`src/rtl/sobel_pkg.sv`:
```
// Shared parameters, luma weights and FSM encoding for the gray frame loader feeding sobel_edge.
package sobel_pkg;
    localparam int IMG_W_DEF  = 640;
    localparam int IMG_H_DEF  = 480;
    localparam int PIX_W_DEF  = 8;
    localparam int ADDR_W_DEF = 32;

    // BT.601-style integer weights; they sum to 256 so the >> 8 is the normalisation.
    localparam int LUMA_R   = 77;
    localparam int LUMA_G   = 150;
    localparam int LUMA_B   = 29;
    localparam int LUMA_RND = 128;
    localparam int LUMA_SH  = 8;

    typedef enum logic [1:0] {IDLE, READ, DRAIN, DONE} state_t;
endpackage

```
`src/rtl/rgb_gray_frame_loader_if.sv`:
```
// Frame-loader bus: request/status, RGB read port and gray write port, plus FSM state for debug.
interface rgb_gray_frame_loader_if #(
    parameter int PIX_W  = 8,
    parameter int ADDR_W = 32
);
    import sobel_pkg::*;

    // Handshake: no ready anywhere. go is a request sampled only in IDLE or DONE;
    // rd_rgb answers rd_addr in the same cycle; wr_en is a one-cycle strobe with no backpressure.
    logic                go;
    logic [ADDR_W-1:0]   rd_addr;
    logic [3*PIX_W-1:0]  rd_rgb;
    logic                wr_en;
    logic [ADDR_W-1:0]   wr_addr;
    logic [PIX_W-1:0]    wr_pixel;
    logic                busy;
    logic                done;
    logic                sobel_start;
    state_t              state;

    modport master (
        input  go, rd_rgb,
        output rd_addr, wr_en, wr_addr, wr_pixel, busy, done, sobel_start, state
    );

    modport slave (
        output go, rd_rgb,
        input  rd_addr, wr_en, wr_addr, wr_pixel, busy, done, sobel_start, state
    );
endinterface

```
`src/rtl/rgb_to_luma.sv`:
```
// Two-stage luma pipeline: stage 1 registers weighted products, stage 2 rounds and shifts.
module rgb_to_luma
    import sobel_pkg::*;
#(
    parameter int PIX_W  = PIX_W_DEF,
    parameter int ADDR_W = ADDR_W_DEF
) (
    input  logic               clk,
    input  logic               rst,
    input  logic               in_valid,
    input  logic [3*PIX_W-1:0] in_rgb,
    input  logic [ADDR_W-1:0]  in_addr,
    output logic               out_valid,
    output logic [ADDR_W-1:0]  out_addr,
    output logic [PIX_W-1:0]   out_pixel
);
    localparam int PROD_W = PIX_W + 8;
    localparam int SUM_W  = PIX_W + 9;

    logic [PIX_W-1:0]  in_r, in_g, in_b;
    logic [PROD_W-1:0] p_r, p_g, p_b;
    logic              s1_valid;
    logic [ADDR_W-1:0] s1_addr;
    logic [SUM_W-1:0]  sum;

    assign in_r = in_rgb[3*PIX_W-1:2*PIX_W];
    assign in_g = in_rgb[2*PIX_W-1:PIX_W];
    assign in_b = in_rgb[PIX_W-1:0];

    assign sum = SUM_W'(p_r) + SUM_W'(p_g) + SUM_W'(p_b) + SUM_W'(LUMA_RND);

    always_ff @(posedge clk or posedge rst) begin
        if (rst) begin
            s1_valid  <= 1'b0;
            s1_addr   <= '0;
            p_r       <= '0;
            p_g       <= '0;
            p_b       <= '0;
            out_valid <= 1'b0;
            out_addr  <= '0;
            out_pixel <= '0;
        end else begin
            s1_valid  <= in_valid;
            out_valid <= s1_valid;
            if (in_valid) begin
                s1_addr <= in_addr;
                p_r     <= PROD_W'(LUMA_R * in_r);
                p_g     <= PROD_W'(LUMA_G * in_g);
                p_b     <= PROD_W'(LUMA_B * in_b);
            end
            // Weights sum to 256, so the rounded result always fits in PIX_W bits.
            if (s1_valid) begin
                out_addr  <= s1_addr;
                out_pixel <= PIX_W'(sum >> LUMA_SH);
            end
        end
    end
endmodule

```
`src/rtl/rgb_gray_frame_loader.sv`:
```
// Raster-scans the RGB frame, writes luma into the gray buffer, then starts sobel_edge.
module rgb_gray_frame_loader
    import sobel_pkg::*;
#(
    parameter int IMG_W  = IMG_W_DEF,
    parameter int IMG_H  = IMG_H_DEF,
    parameter int PIX_W  = PIX_W_DEF,
    parameter int ADDR_W = ADDR_W_DEF
) (
    input  logic                    clk,
    input  logic                    rst,
    rgb_gray_frame_loader_if.master bus
);
    localparam logic [ADDR_W-1:0] LAST_ADDR = ADDR_W'(IMG_W * IMG_H - 1);

    state_t            state;
    logic [ADDR_W-1:0] cnt;
    logic              drain_last;
    logic              busy_r;
    logic              done_r;
    logic              start_r;

    assign bus.rd_addr     = cnt;
    assign bus.busy        = busy_r;
    assign bus.done        = done_r;
    assign bus.sobel_start = start_r;
    assign bus.state       = state;

    always_ff @(posedge clk or posedge rst) begin
        if (rst) begin
            state      <= IDLE;
            cnt        <= '0;
            drain_last <= 1'b0;
            busy_r     <= 1'b0;
            done_r     <= 1'b0;
            start_r    <= 1'b0;
        end else begin
            done_r <= 1'b0;
            case (state)
                IDLE, DONE: begin
                    if (bus.go) begin
                        state   <= READ;
                        cnt     <= '0;
                        busy_r  <= 1'b1;
                        start_r <= 1'b0;
                    end
                end
                READ: begin
                    // Counter parks on the last address; it never wraps.
                    if (cnt == LAST_ADDR) begin
                        state      <= DRAIN;
                        drain_last <= 1'b0;
                    end else begin
                        cnt <= cnt + ADDR_W'(1);
                    end
                end
                DRAIN: begin
                    if (drain_last) begin
                        state   <= DONE;
                        busy_r  <= 1'b0;
                        done_r  <= 1'b1;
                        start_r <= 1'b1;
                    end else begin
                        drain_last <= 1'b1;
                    end
                end
                default: state <= IDLE;
            endcase
        end
    end

    rgb_to_luma #(
        .PIX_W  (PIX_W),
        .ADDR_W (ADDR_W)
    ) u_luma (
        .clk       (clk),
        .rst       (rst),
        .in_valid  (state == READ),
        .in_rgb    (bus.rd_rgb),
        .in_addr   (cnt),
        .out_valid (bus.wr_en),
        .out_addr  (bus.wr_addr),
        .out_pixel (bus.wr_pixel)
    );
endmodule

```
`src/flat_wrapper.sv`:
```
// flat-port wrapper written by rule: the top's interface ports become plain ports
module rgb_gray_frame_loader_flat import sobel_pkg::*;
#(
    parameter int IMG_W  = IMG_W_DEF,
    parameter int IMG_H  = IMG_H_DEF,
    parameter int PIX_W  = PIX_W_DEF,
    parameter int ADDR_W = ADDR_W_DEF
)
  (clk, rst, bus_go, bus_rd_rgb, bus_rd_addr, bus_wr_en, bus_wr_addr, bus_wr_pixel, bus_busy, bus_done, bus_sobel_start, bus_state);
  rgb_gray_frame_loader_if #(.PIX_W(PIX_W), .ADDR_W(ADDR_W)) bus_i ();
  input  logic clk;
  input  logic rst;
  input wire logic [$bits(bus_i.go)-1:0] bus_go;
  input wire logic [$bits(bus_i.rd_rgb)-1:0] bus_rd_rgb;
  output wire logic [$bits(bus_i.rd_addr)-1:0] bus_rd_addr;
  output wire logic [$bits(bus_i.wr_en)-1:0] bus_wr_en;
  output wire logic [$bits(bus_i.wr_addr)-1:0] bus_wr_addr;
  output wire logic [$bits(bus_i.wr_pixel)-1:0] bus_wr_pixel;
  output wire logic [$bits(bus_i.busy)-1:0] bus_busy;
  output wire logic [$bits(bus_i.done)-1:0] bus_done;
  output wire logic [$bits(bus_i.sobel_start)-1:0] bus_sobel_start;
  output wire logic [$bits(bus_i.state)-1:0] bus_state;
  assign bus_i.go = bus_go;
  assign bus_i.rd_rgb = bus_rd_rgb;
  assign bus_rd_addr = bus_i.rd_addr;
  assign bus_wr_en = bus_i.wr_en;
  assign bus_wr_addr = bus_i.wr_addr;
  assign bus_wr_pixel = bus_i.wr_pixel;
  assign bus_busy = bus_i.busy;
  assign bus_done = bus_i.done;
  assign bus_sobel_start = bus_i.sobel_start;
  assign bus_state = bus_i.state;
  rgb_gray_frame_loader #(.IMG_W(IMG_W), .IMG_H(IMG_H), .PIX_W(PIX_W), .ADDR_W(ADDR_W)) u_core (.clk(clk), .rst(rst), .bus(bus_i));
endmodule
```
`config.mk`:
```
export PLATFORM = ihp-sg13g2
export DESIGN_NAME = rgb_gray_frame_loader_flat
export DESIGN_NICKNAME = d
export VERILOG_FILES = /design/src/rtl/sobel_pkg.sv /design/src/rtl/rgb_gray_frame_loader_if.sv /design/src/rtl/rgb_to_luma.sv /design/src/rtl/rgb_gray_frame_loader.sv /design/src/flat_wrapper.sv
export SDC_FILE = /design/constraint.sdc
export NUM_CORES = 1
export LEC_CHECK = 0
export BUFFER_PORTS_ARGS = -buffer_cell sg13g2_buf_2
export CORE_UTILIZATION = 60
export CTS_CLUSTER_SIZE = 5
export DETAILED_ROUTE_END_ITERATION = 12
export PLACE_DENSITY = 0.83
export SYNTH_ARGS = -nofsm -noshare
export SYNTH_HDL_FRONTEND = slang
export SYNTH_SLANG_ARGS = --single-unit
```
`constraint.sdc`:
```
create_clock -name clk -period 7.4 [get_ports clk]
set_input_delay 0.74 -clock clk [delete_from_list [all_inputs] [get_ports clk]]
set_output_delay 0.74 -clock clk [all_outputs]
set_load 0.01 [all_outputs]
```
==> summary.md, run 1 <==
| Metric | Value |
|---|---|
| Largest net degree at the start of global routing | 17 |
| Violated checks | fanout limit |
| Post-DP HPWL | 27.9 mm |
| Flip-flop and latch count after synthesis | 155 |
| Area delta synth->final | 12.0% |
| Core Region | 31,800 µm² |
| Netlist cell types | 33 |
| Port bufs | 104 |
| CP peak stage delay | 270 ps |
| CP Launch Type | input port |
| Yosys top cell by area | dfrbpq_1 |
| Top cell type's share of synthesized area | 39.3% |
| R2r endpoint | u_core.bus.rd_addr[31]$_DFFE_PP0P_ |
| Post-CTS setup buffers | 0 |
| Gpl congestion | 0.507 |
| CP startpoint | bus_rd_rgb[18] |
| Sequential share of the synthesized area | 39.3% |
| ANT cells | 0 |
| IO Pins | 105 |
| Reg-to-reg startpoint | u_core.bus.rd_addr[0]$_DFFE_PP0P_ |
| Max-fanout violation count | 1 |
| Final hold viol count | 0 |
| Crit path cell chain | buf_2, buf_1, buf_1, xnor2_1, nand2_1, or4_1, o21ai_1, a22oi_1, a221oi_1, o21ai_1, and2_1, a221oi_1, a21oi_1 |
| Root buffer cell | buf_8 |
| Worst-path fanout max | 8 |
| CP Capture Type | flop |
| Initial DRT Pass Iterations | 4 |
| Antenna violations before repair | 0 |
| Syn Inst Count | 1,309 |
| Vias per std cell | 6.70 |
| H-tree depth | 5 |
| Clock Pin Slew Worst Setup and Hold Paths | 20 ps |
| Commonest cells after routing, fill and taps aside | dfrbpq_1, o21ai_1, nand2_1 |
| Die Y | 215 µm |
| Mapped Avg Cell Area | 14.8 µm² |
| Min-Delay Path Class | flop to flop |
| Vias after detailed routing | 9,853 |
| Mapped Area | 19,300 µm² |
| Crit path required time | 7640 ps |
| Commonest non-fill, non-tap cell in the layout | dfrbpq_1 |
| Final Max Tran Viols | 0 |
| Dominant cells by area after synthesis | dfrbpq_1, xnor2_1, mux2_1 |
| Die width | 215 µm |
| R2R Setup Slk | 5130 ps |
| Iter 0 DRT Violations | 702 |
| Starting Density | 60.8% |
| Min Tclk post-route | 2450 ps |
| DR DRC count | 0 |
| Vias in the first global route | 9,253 |
| CTS tree | done |
| Slowest-stage cell, CP | xnor2_1 |
| Total die area | 46,000 µm² |
| P_int | 2.25 mW |
| RSZ-0062 raised after global routing | false |
| Max transition margin | 82.7% |
| Layout net count | 1,494 |
| Crit Path Category | input port to flop |
| Clock tree buffer depth | 3 |
| Logic pwr share | 26.6% |
| Worst Setup EP | u_core.u_luma.p_r[13]$_DFFE_PP0P_ |
| Power Total | 3.05 mW |
| Seq pwr share | 42.8% |
| Share of layout cells above drive strength 1 | 10.9% |
| Clock network power share | 30.6% |
| Post-cts sizing count | 0 |
| CTS buffer count | 49 |
| Syn_nets | 1,336 |
| Hold Startpoint | u_core.u_luma.out_pixel[5]$_DFFE_PP0P_ |
| Leak pwr | 788 nW |
| CTS Hold Bufs | 0 |
| GRT Total Usage | 10.9% |
| Status | finished with violations |
| First-pass GRT wire length | 60.8 mm |
| Setup TNS | 0 ps |
| Total congestion overflow | 0 |
| Top FF cell, synth | dfrbpq_1 |
| Tcrit/Tclk final | 33.2% |
| Achievable Freq | 0.408 GHz |
| Final wirelength | 38.5 mm |
| # Taps | 0 |
| Synth warn | 1 |
| Peak supply drop | 4.55 mV |
| Cell area power density | 141 nW/µm² |
| Fin Clk Skew | 19.0 ps |
| Worst slew pin tran | 433 ps |
| Worst EP arrival | 2690 ps |
| Worst skew pair latency | 370 ps |
| MaxCap Viol Count | 0 |
| Row cnt | 47 |
| FF-to-FF path depth | 10 |
| Clock sink count | 155 |
| Post-route ant nets | 0 |
| Switch Pwr | 0.793 mW |
| Switching Share | 26.0% |
| Endpoints failing setup | 0 |
| DR WL/cell | 26.2 µm |
## cell usage after synthesis (2+ instances only)
cell / number
dfrbpq_1: 155
o21ai_1: 153
nand2_1: 141
nor2_1: 109
xnor2_1: 104
a21oi_1: 85
buf_1: 85
mux2_1: 77
inv_1: 48
a22oi_1: 41
xor2_1: 40
nand3_1: 37
nand2b_1: 30
and2_1: 25
a221oi_1: 23
nor3_1: 22
a21o_1: 21
nor2b_1: 19
or2_1: 16
nand4_1: 13
buf_2: 11
nor4_1: 11
and3_1: 9
buf_8: 7
buf_4: 6
and4_1: 5
nand3b_1: 5
inv_4: 3
a21oi_2: 2
or3_1: 2
or4_1: 2
## per-layer routing
metal	GRT usage, %	vias up	routed length (µm)
Metal4	0.404	6	2230
Metal3	15.1	415	15500
Metal5	0	-	49
Metal2	29.8	4522	20700
Metal1	-	4910	-
## power by group through the flow
stage	sequential, mW	combinational, mW	clock (mW)
finish	1.30	0.811	0.933
global route	1.31	0.892	0.976
CTS	1.30	0.807	0.933
detailed placement	1.31	0.793	0
global placement	1.31	0.764	0
floorplan	1.30	0.662	0
## cell type report
cell class,count,area (µm²)
Multi-Input combinational cell,993,10500
Fill cell,1475,10100
Sequential cell,155,7590
Timing Repair Buffer,216,1760
Clock buffer,49,1500
Inverter,52,301
Clock inverter,5,27.2
## logic make-up (layout without fill, tap and decap cells)
logic type	count (synthesis)	in the layout	synth area share, %
compound gates	325	325	16.7
buf+inv	161	322	6.57
simple gates	447	447	19.4
xor+xnor	144	144	10.8
flops	155	155	39.3
mux	77	77	7.22
## metrics by stage
| step | util (%) | instance area [µm²] | hold WS, ps | instances | worst slack, ps |
|---|---|---|---|---|---|
| after floorplan | - | 19300 | 191 | 1309 | 3810 |
| after global placement | 63.3 | 20100 | 279 | 1416 | 4690 |
| after detailed placement | 63.3 | 20100 | 289 | 1416 | 4630 |
| after CTS | 68.1 | 21700 | 299 | 1470 | 5000 |
| after global routing | 68.1 | 21700 | 314 | 1470 | 4760 |
| final | 68.1 | 21700 | 296 | 1470 | 4950 |
## critical path: cells and delay by family
family	cells	cell delay [ps]
compound gates	6	800
xor+xnor	1	270
buf+inv	3	480
simple gates	3	410
## flip-flops by register name, summed over array words and instances, names as in the netlist
register / flops
u_core.u_luma.p_r: 15
u_core.bus.sobel_start: 1
u_core.u_luma.out_pixel: 8
u_core.u_luma.out_valid: 1
u_core.u_luma.out_addr: 32
u_core.bus.busy: 1
u_core.bus.done: 1
u_core.bus.state: 2
u_core.u_luma.p_g: 15
u_core.u_luma.p_b: 13
u_core.u_luma.s1_valid: 1
u_core.u_luma.s1_addr: 32
u_core.bus.rd_addr: 32
u_core.drain_last: 1
## worst min path at each step
stage | endpoint | slack (ps) | cells past startpoint
final | u_core.u_luma.out_pixel[5]$_DFFE_PP0P_ | 300 | 2
after global routing | u_core.u_luma.p_g[15]$_DFFE_PP0P_ | 310 | 2
after CTS | u_core.u_luma.out_pixel[5]$_DFFE_PP0P_ | 300 | 2
after detailed placement | u_core.u_luma.out_pixel[5]$_DFFE_PP0P_ | 290 | 2
after global placement | u_core.u_luma.s1_addr[18]$_DFFE_PP0P_ | 280 | 2
after floorplan | u_core.u_luma.out_valid$_DFF_PP0_ | 190 | 0
(Power assumes the default switching activity.)
==> inputs of run 2 (changes only) <==
CORE_UTILIZATION = 55   (was 60)
PLACE_DENSITY = 0.8   (was 0.83)
clock period = 2 ns   (was 7.4 ns; I/O delays follow)
==> run 2 against run 1 <==
  * The flow finishes with violations (fanout limit, setup timing)
  * Critical path type is now flop to flop
  * Critical endpoint is now u_core.u_luma.out_pixel[6]$_DFFE_PP0P_
  * Worst hold slack worse by 170 ps
  * Largest power group unchanged
  * Worst setup slack got worse by 5000 ps
  * Non-clock buffer count is 95 higher
==> summary.md, run 2 (synthesis gave the netlist of run 1 again) <==
| Metric | Value |
|---|---|
| Min Tclk post-route | 2050 ps |
| Metal4 GRT Util | 0.461% |
| Final hold viol count | 0 |
| Tcrit/Tclk final | 102% |
| GR Util Metal2 | 28.4% |
| Cell area power density | 518 nW/µm² |
| ANT cells | 0 |
| WP buf/inv | 1 |
| Crit Path Category | flop to flop |
| Hold path endpoint | u_core.u_luma.p_r[1]$_DFFE_PP0P_ |
| H-tree depth | 5 |
| CP Launch Type | flop |
| Final Max Tran Viols | 0 |
| IO Pins | 105 |
| Gpl congestion | 0.490 |
| Initial DRT Pass Iterations | 4 |
| Starting Density | 55.8% |
| # Taps | 0 |
| CTS buffer count | 49 |
| Busiest grt layer | Metal2 |
| Setup TNS | -49.7 ps |
| Total congestion overflow | 0 |
| R2r endpoint | u_core.u_luma.out_pixel[6]$_DFFE_PP0P_ |
| First-pass GRT wire length | 62.8 mm |
| Share of layout cells above drive strength 1 | 12.4% |
| CTS tree | done |
| Peak supply drop | 19.0 mV |
| MaxCap Viol Count | 0 |
| Final worst slack | -49.7 ps |
| Total die area | 49,500 µm² |
| Root buffer cell | buf_8 |
| Status | finished with violations |
| Die Y | 223 µm |
| Hold WS | 125 ps |
| Post-route ant nets | 0 |
| Layout net count | 1,589 |
| Iter 0 DRT Violations | 700 |
| Clock Pin Slew Worst Setup and Hold Paths | 30 ps |
| Crit path required time | 2250 ps |
| Reg-to-reg startpoint | u_core.u_luma.p_r[7]$_DFFE_PP0P_ |
| Max transition margin | 85.4% |
| GRT Total Usage | 10.5% |
| Crit-path leading delay family | simple AND/OR/NAND/NOR gates |
| Fin Clk Skew | 14.6 ps |
| Leak pwr | 925 nW |
| Antenna violations before repair | 0 |
| Die width | 223 µm |
| Commonest non-fill, non-tap cell in the layout | buf_1 |
| Largest net degree at the start of global routing | 17 |
| Vias after detailed routing | 10,170 |
| Post-DP HPWL | 28.7 mm |
| Port bufs | 104 |
| Worst skew pair latency | 370 ps |
| RSZ-0062 raised after global routing | true |
| CP startpoint | u_core.u_luma.p_r[7]$_DFFE_PP0P_ |
| Placement Cell Area | 20,700 µm² |
| Metal3 Usage GRT | 14.6% |
| Final non-filler cell area | 22,500 µm² |
| CP Capture Type | flop |
| Crit path cell chain | xnor2_1, xnor2_1, mux2_1, a22oi_1, o21ai_1, nand3_1, a22oi_1, buf_2, a21oi_2, nand3_1, and4_1, or4_1 |
| Achievable Freq | 0.488 GHz |
| Max-fanout violation count | 1 |
| DR DRC count | 0 |
| Vias per std cell | 6.50 |
| CP peak stage delay | 220 ps |
| Worst-path fanout max | 4 |
| Clock sink count | 155 |
| CTS Hold Bufs | 0 |
| Final wirelength | 40.4 mm |
| Core Region | 34,700 µm² |
| Violated checks | fanout limit, setup timing |
| Min-Delay Path Class | input port to flop |
| FF-to-FF path depth | 12 |
| R2R Setup Slk | -50 ps |
| Row cnt | 49 |
| Hold path depth | 3 |
| Slowest-stage cell, CP | dfrbpq_1 |
| Endpoints failing setup | 1 |
| DR WL/cell | 25.8 µm |
| Area delta synth->final | 16.1% |
| Hold Startpoint | bus_rd_rgb[17] |
| Commonest cells after routing, fill and taps aside | buf_1, o21ai_1, dfrbpq_1 |
| Worst slew pin tran | 366 ps |
| Clock tree buffer depth | 3 |
| Vias in the first global route | 9,675 |
| Worst EP arrival | 2300 ps |
run 2: changes by cell type in the layout (fill, tap and decap cells not counted), sizes merged:
| cell | delta |
|---|---|
| buf | +95 |
run 2: timing repair:
item,in CTS,in global routing
setup buffers,3,24
setup endpoints to repair,1,11
pin swaps,2,26
gates resized for setup,1,15
run 2: how the worst max path moves through the flow:
stage | to | cells after the start | slack, ps
after floorplan | u_core.bus.rd_addr[31]$_DFFE_PP0P_ | 13 | 80
after global placement | u_core.u_luma.out_pixel[6]$_DFFE_PP0P_ | 11 | 100
after detailed placement | u_core.u_luma.out_pixel[6]$_DFFE_PP0P_ | 11 | -30
after CTS | u_core.u_luma.out_pixel[6]$_DFFE_PP0P_ | 12 | 2
after global routing | u_core.u_luma.out_pixel[6]$_DFFE_PP0P_ | 13 | -130
final | u_core.u_luma.out_pixel[6]$_DFFE_PP0P_ | 12 | -50
run 2: power breakdown:
| group | internal (mW) | total (mW) | switching, mW |
|---|---|---|---|
| logic | 1.57 | 3.38 | 1.81 |
| clock network | 2.38 | 3.45 | 1.07 |
| registers | 4.63 | 4.80 | 0.178 |
run 2: layer usage:
metal | wire length, µm | part of all wire, %
Metal2 | 22100 | 55
Metal3 | 16200 | 40
Metal4 | 2140 | 5.3
Metal5 | 0 | 0
run 2: final cells by class:
type / count / area [µm²]
Clock buffer: 49 / 1500
Clock inverter: 5 / 27.2
Fill cell: 1660 / 12200
Inverter: 52 / 303
Multi-Input combinational cell: 993 / 10500
Sequential cell: 155 / 7600
Timing Repair Buffer: 311 / 2510
run 2: per-stage QoR:
step                      std cells  util (%)  power (mW)  worst slack, ps
after detailed placement       1484      59.6        7.87            -25.5
after global routing           1565      64.8        12.1             -133
after CTS                      1541      64.1        11.4             1.94
final                          1565      64.8        11.6            -49.7
after floorplan                1309         -        7.23             78.1
after global placement         1484      59.6        7.76             96.7
run 2: worst min-delay path, delay by kind of cell:
kind / cells / cell delay [ps]
buffers and inverters: 2 / 180
AOI/OAI and AO/OA: 1 / 70
==> inputs of run 3 (changes only) <==
PLACE_DENSITY = 0.79   (was 0.8)
clock period = 1.6 ns   (was 2 ns; I/O delays follow)
==> run 3 against run 2 <==
  * Largest cell class unchanged
  * The flow still finishes with violations (fanout limit, setup timing)
  * Utilization increased by 6.6 points
  * Final cell count increased by 17%
  * Register-to-register slack got worse by 240 ps
  * Critical endpoint is now u_core.u_luma.out_pixel[4]$_DFFE_PP0P_
  * Worst hold slack got worse by 89 ps
  * Global-route usage increased by 1.2 points
  * Routed wire length increased by 9.7%
  * Total power increased by 30%
  * Fmax increased by 8.4%
  * Sequential cell count unchanged
==> summary.md, run 3 (synthesis gave the netlist of run 1 again) <==
| Metric | Value |
|---|---|
| CP peak stage delay | 180 ps |
| Min-Delay Path Class | input port to asynchronous set/reset pin |
| Fin Clk Skew | 8.45 ps |
| Seq pwr share | 39.6% |
| MaxCap Viol Count | 0 |
| Clock tree buffer depth | 3 |
| Endpoints failing setup | 11 |
| Port bufs | 104 |
| Worst EP arrival | 2140 ps |
| Clock Pin Slew Worst Setup and Hold Paths | 30 ps |
| Starting Density | 55.8% |
| GRT Total Usage | 11.7% |
| Fin util | 71.3% |
| DR DRC count | 0 |
| Pre-CTS setup slack | -261 ps |
| Peak supply drop | 16.9 mV |
| Worst slew pin tran | 266 ps |
| Iter 0 DRT Violations | 784 |
| Gpl congestion | 0.481 |
| Vias after detailed routing | 11,310 |
| Slowest-stage cell, CP | dfrbpq_2 |
| CP Capture Type | flop |
| Die width | 223 µm |
| Die Y | 223 µm |
| IO Pins | 105 |
| Post-route ant nets | 0 |
| Commonest cells after routing, fill and taps aside | buf_1, o21ai_1, buf_2 |
| Post-DP HPWL | 32.7 mm |
| Total congestion overflow | 0 |
| Max transition margin | 89.4% |
| Worst skew pair latency | 370 ps |
| Final wirelength | 44.3 mm |
| Status | finished with violations |
| R2R Setup Slk | -290 ps |
| Initial DRT Pass Iterations | 5 |
| Crit path cell chain | xnor2_1, buf_1, or2_1, o21ai_1, nor4_2, o21ai_1, buf_4, nand3_1, a22oi_1, buf_2, o21ai_1, a221oi_1, xnor2_1, mux2_1 |
| CP most frequent cell | o21ai_1 |
| Reg-to-reg startpoint | u_core.u_luma.p_r[2]$_DFFE_PP0P_ |
| First-pass GRT wire length | 70.0 mm |
| Max-fanout violation count | 1 |
| Vias in the first global route | 10,690 |
| Crit Path Category | flop to flop |
| Crit-path leading delay family | compound AO/OA/AOI/OAI gates |
| Row cnt | 49 |
| Clock network power share | 28.9% |
| Power Total | 15.1 mW |
| Total die area | 49,500 µm² |
| Setup TNS | -2060 ps |
| CP startpoint | u_core.u_luma.p_r[2]$_DFFE_PP0P_ |
| Share of layout cells above drive strength 1 | 14.1% |
| Cell area power density | 612 nW/µm² |
| Core Region | 34,700 µm² |
| RSZ-0062 raised after global routing | true |
| Switching Share | 26.7% |
| Crit path required time | 1850 ps |
| WP buf/inv | 3 |
| CTS buffer count | 49 |
| Leak pwr | 808 nW |
| Largest net degree at the start of global routing | 17 |
| CTS tree | done |
| # Taps | 0 |
| H-tree depth | 5 |
| Worst-path fanout max | 5 |
| Commonest non-fill, non-tap cell in the layout | buf_1 |
| ANT cells | 0 |
| Final worst slack | -291 ps |
| Root buffer cell | buf_8 |
| Clock sink count | 155 |
| Vias per std cell | 6.15 |
| Switch Pwr | 4.04 mW |
| DR WL/cell | 24.1 µm |
| Non-Filler Instances | 1,838 |
| Final hold viol count | 0 |
| Antenna violations before repair | 0 |
| Number of fill cells | 1,548 |
| Min Tclk post-route | 1890 ps |
| Area delta synth->final | 27.9% |
| Final Max Tran Viols | 0 |
| Violated checks | fanout limit, setup timing |
| Tcrit/Tclk final | 118% |
| Achievable Freq | 0.529 GHz |
| CP Launch Type | flop |
| Logic pwr share | 31.5% |
| Placed cells | 1,749 |
| Layout net count | 1,858 |
| P_int | 11.1 mW |
[run 3: cell count changes in the layout (fill, tap and decap cells not counted), sizes merged]
cell / before / now
buf: 360 / 633
[run 3: timing repair]
action | 4_1_cts | 5_1_grt
gates resized for setup | 12 | 27
setup endpoints to repair | 30 | 35
pin swaps | 13 | 38
setup buffers | 10 | 25
hold buffers | 0 | 0
[run 3: worst paths after layout]
| kind | endpoint | cells past startpoint |
|---|---|---|
| max | u_core.u_luma.out_pixel[4]$_DFFE_PP0P_ | 14 |
| min | u_core.u_luma.out_pixel[5]$_DFFE_PP0P_ | 2 |
| max reg2reg | u_core.u_luma.out_pixel[4]$_DFFE_PP0P_ | 14 |
| min reg2reg | u_core.u_luma.out_pixel[3]$_DFFE_PP0P_ | 2 |
| max in group asynchronous | u_core.u_luma.out_addr[15]$_DFFE_PP0P_ | 5 |
| min in group clk | u_core.bus.state[1]$_DFFE_PP0P_ | 3 |
[run 3: final cells by class]
| type | instances | area, µm² | share of cell area (%) |
|---|---|---|---|
| Clock buffer | 53 | 1530 | 6.20 |
| Sequential cell | 155 | 7620 | 30.8 |
| Inverter | 52 | 308 | 1.25 |
| Multi-Input combinational cell | 993 | 10600 | 42.9 |
| Timing Repair Buffer | 580 | 4620 | 18.7 |
| Clock inverter | 5 | 27.2 | 0.110 |
[run 3: worst reg2reg max path, stage delays in order (launching register included)]
cell and delay (ps):
dfrbpq_2 180, xnor2_1 150, buf_1 100, or2_1 100
o21ai_1 120, nor4_2 70, o21ai_1 110, buf_4 130
nand3_1 100, a22oi_1 110, buf_2 120, o21ai_1 70
a221oi_1 170, xnor2_1 130, mux2_1 110
[run 3: stage by stage]
step                      area, µm²  hold WS, ps
after global placement        22800          288
final                         24700         36.4
after global routing          24700         2.29
after detailed placement      22800          291
after floorplan               19600          191
after CTS                     24500         16.3
[run 3: layer usage]
metal | track usage [%] | vias to the layer above | routed length [µm]
Metal1 | - | 5675 | -
Metal2 | 32.5 | 5129 | 24500
Metal3 | 15.9 | 499 | 16900
Metal4 | 0.372 | 7 | 2950
Metal5 | 0 | - | 54
[run 3: power groups by stage]
stage | combinational [mW] | sequential [mW] | clock, mW
after floorplan | 3.11 | 5.97 | 0
after global placement | 4.25 | 6.01 | 0
after detailed placement | 4.42 | 6.02 | 0
after CTS | 4.46 | 5.99 | 4.36
after global routing | 5.24 | 6.03 | 4.57
final | 4.77 | 6.00 | 4.37
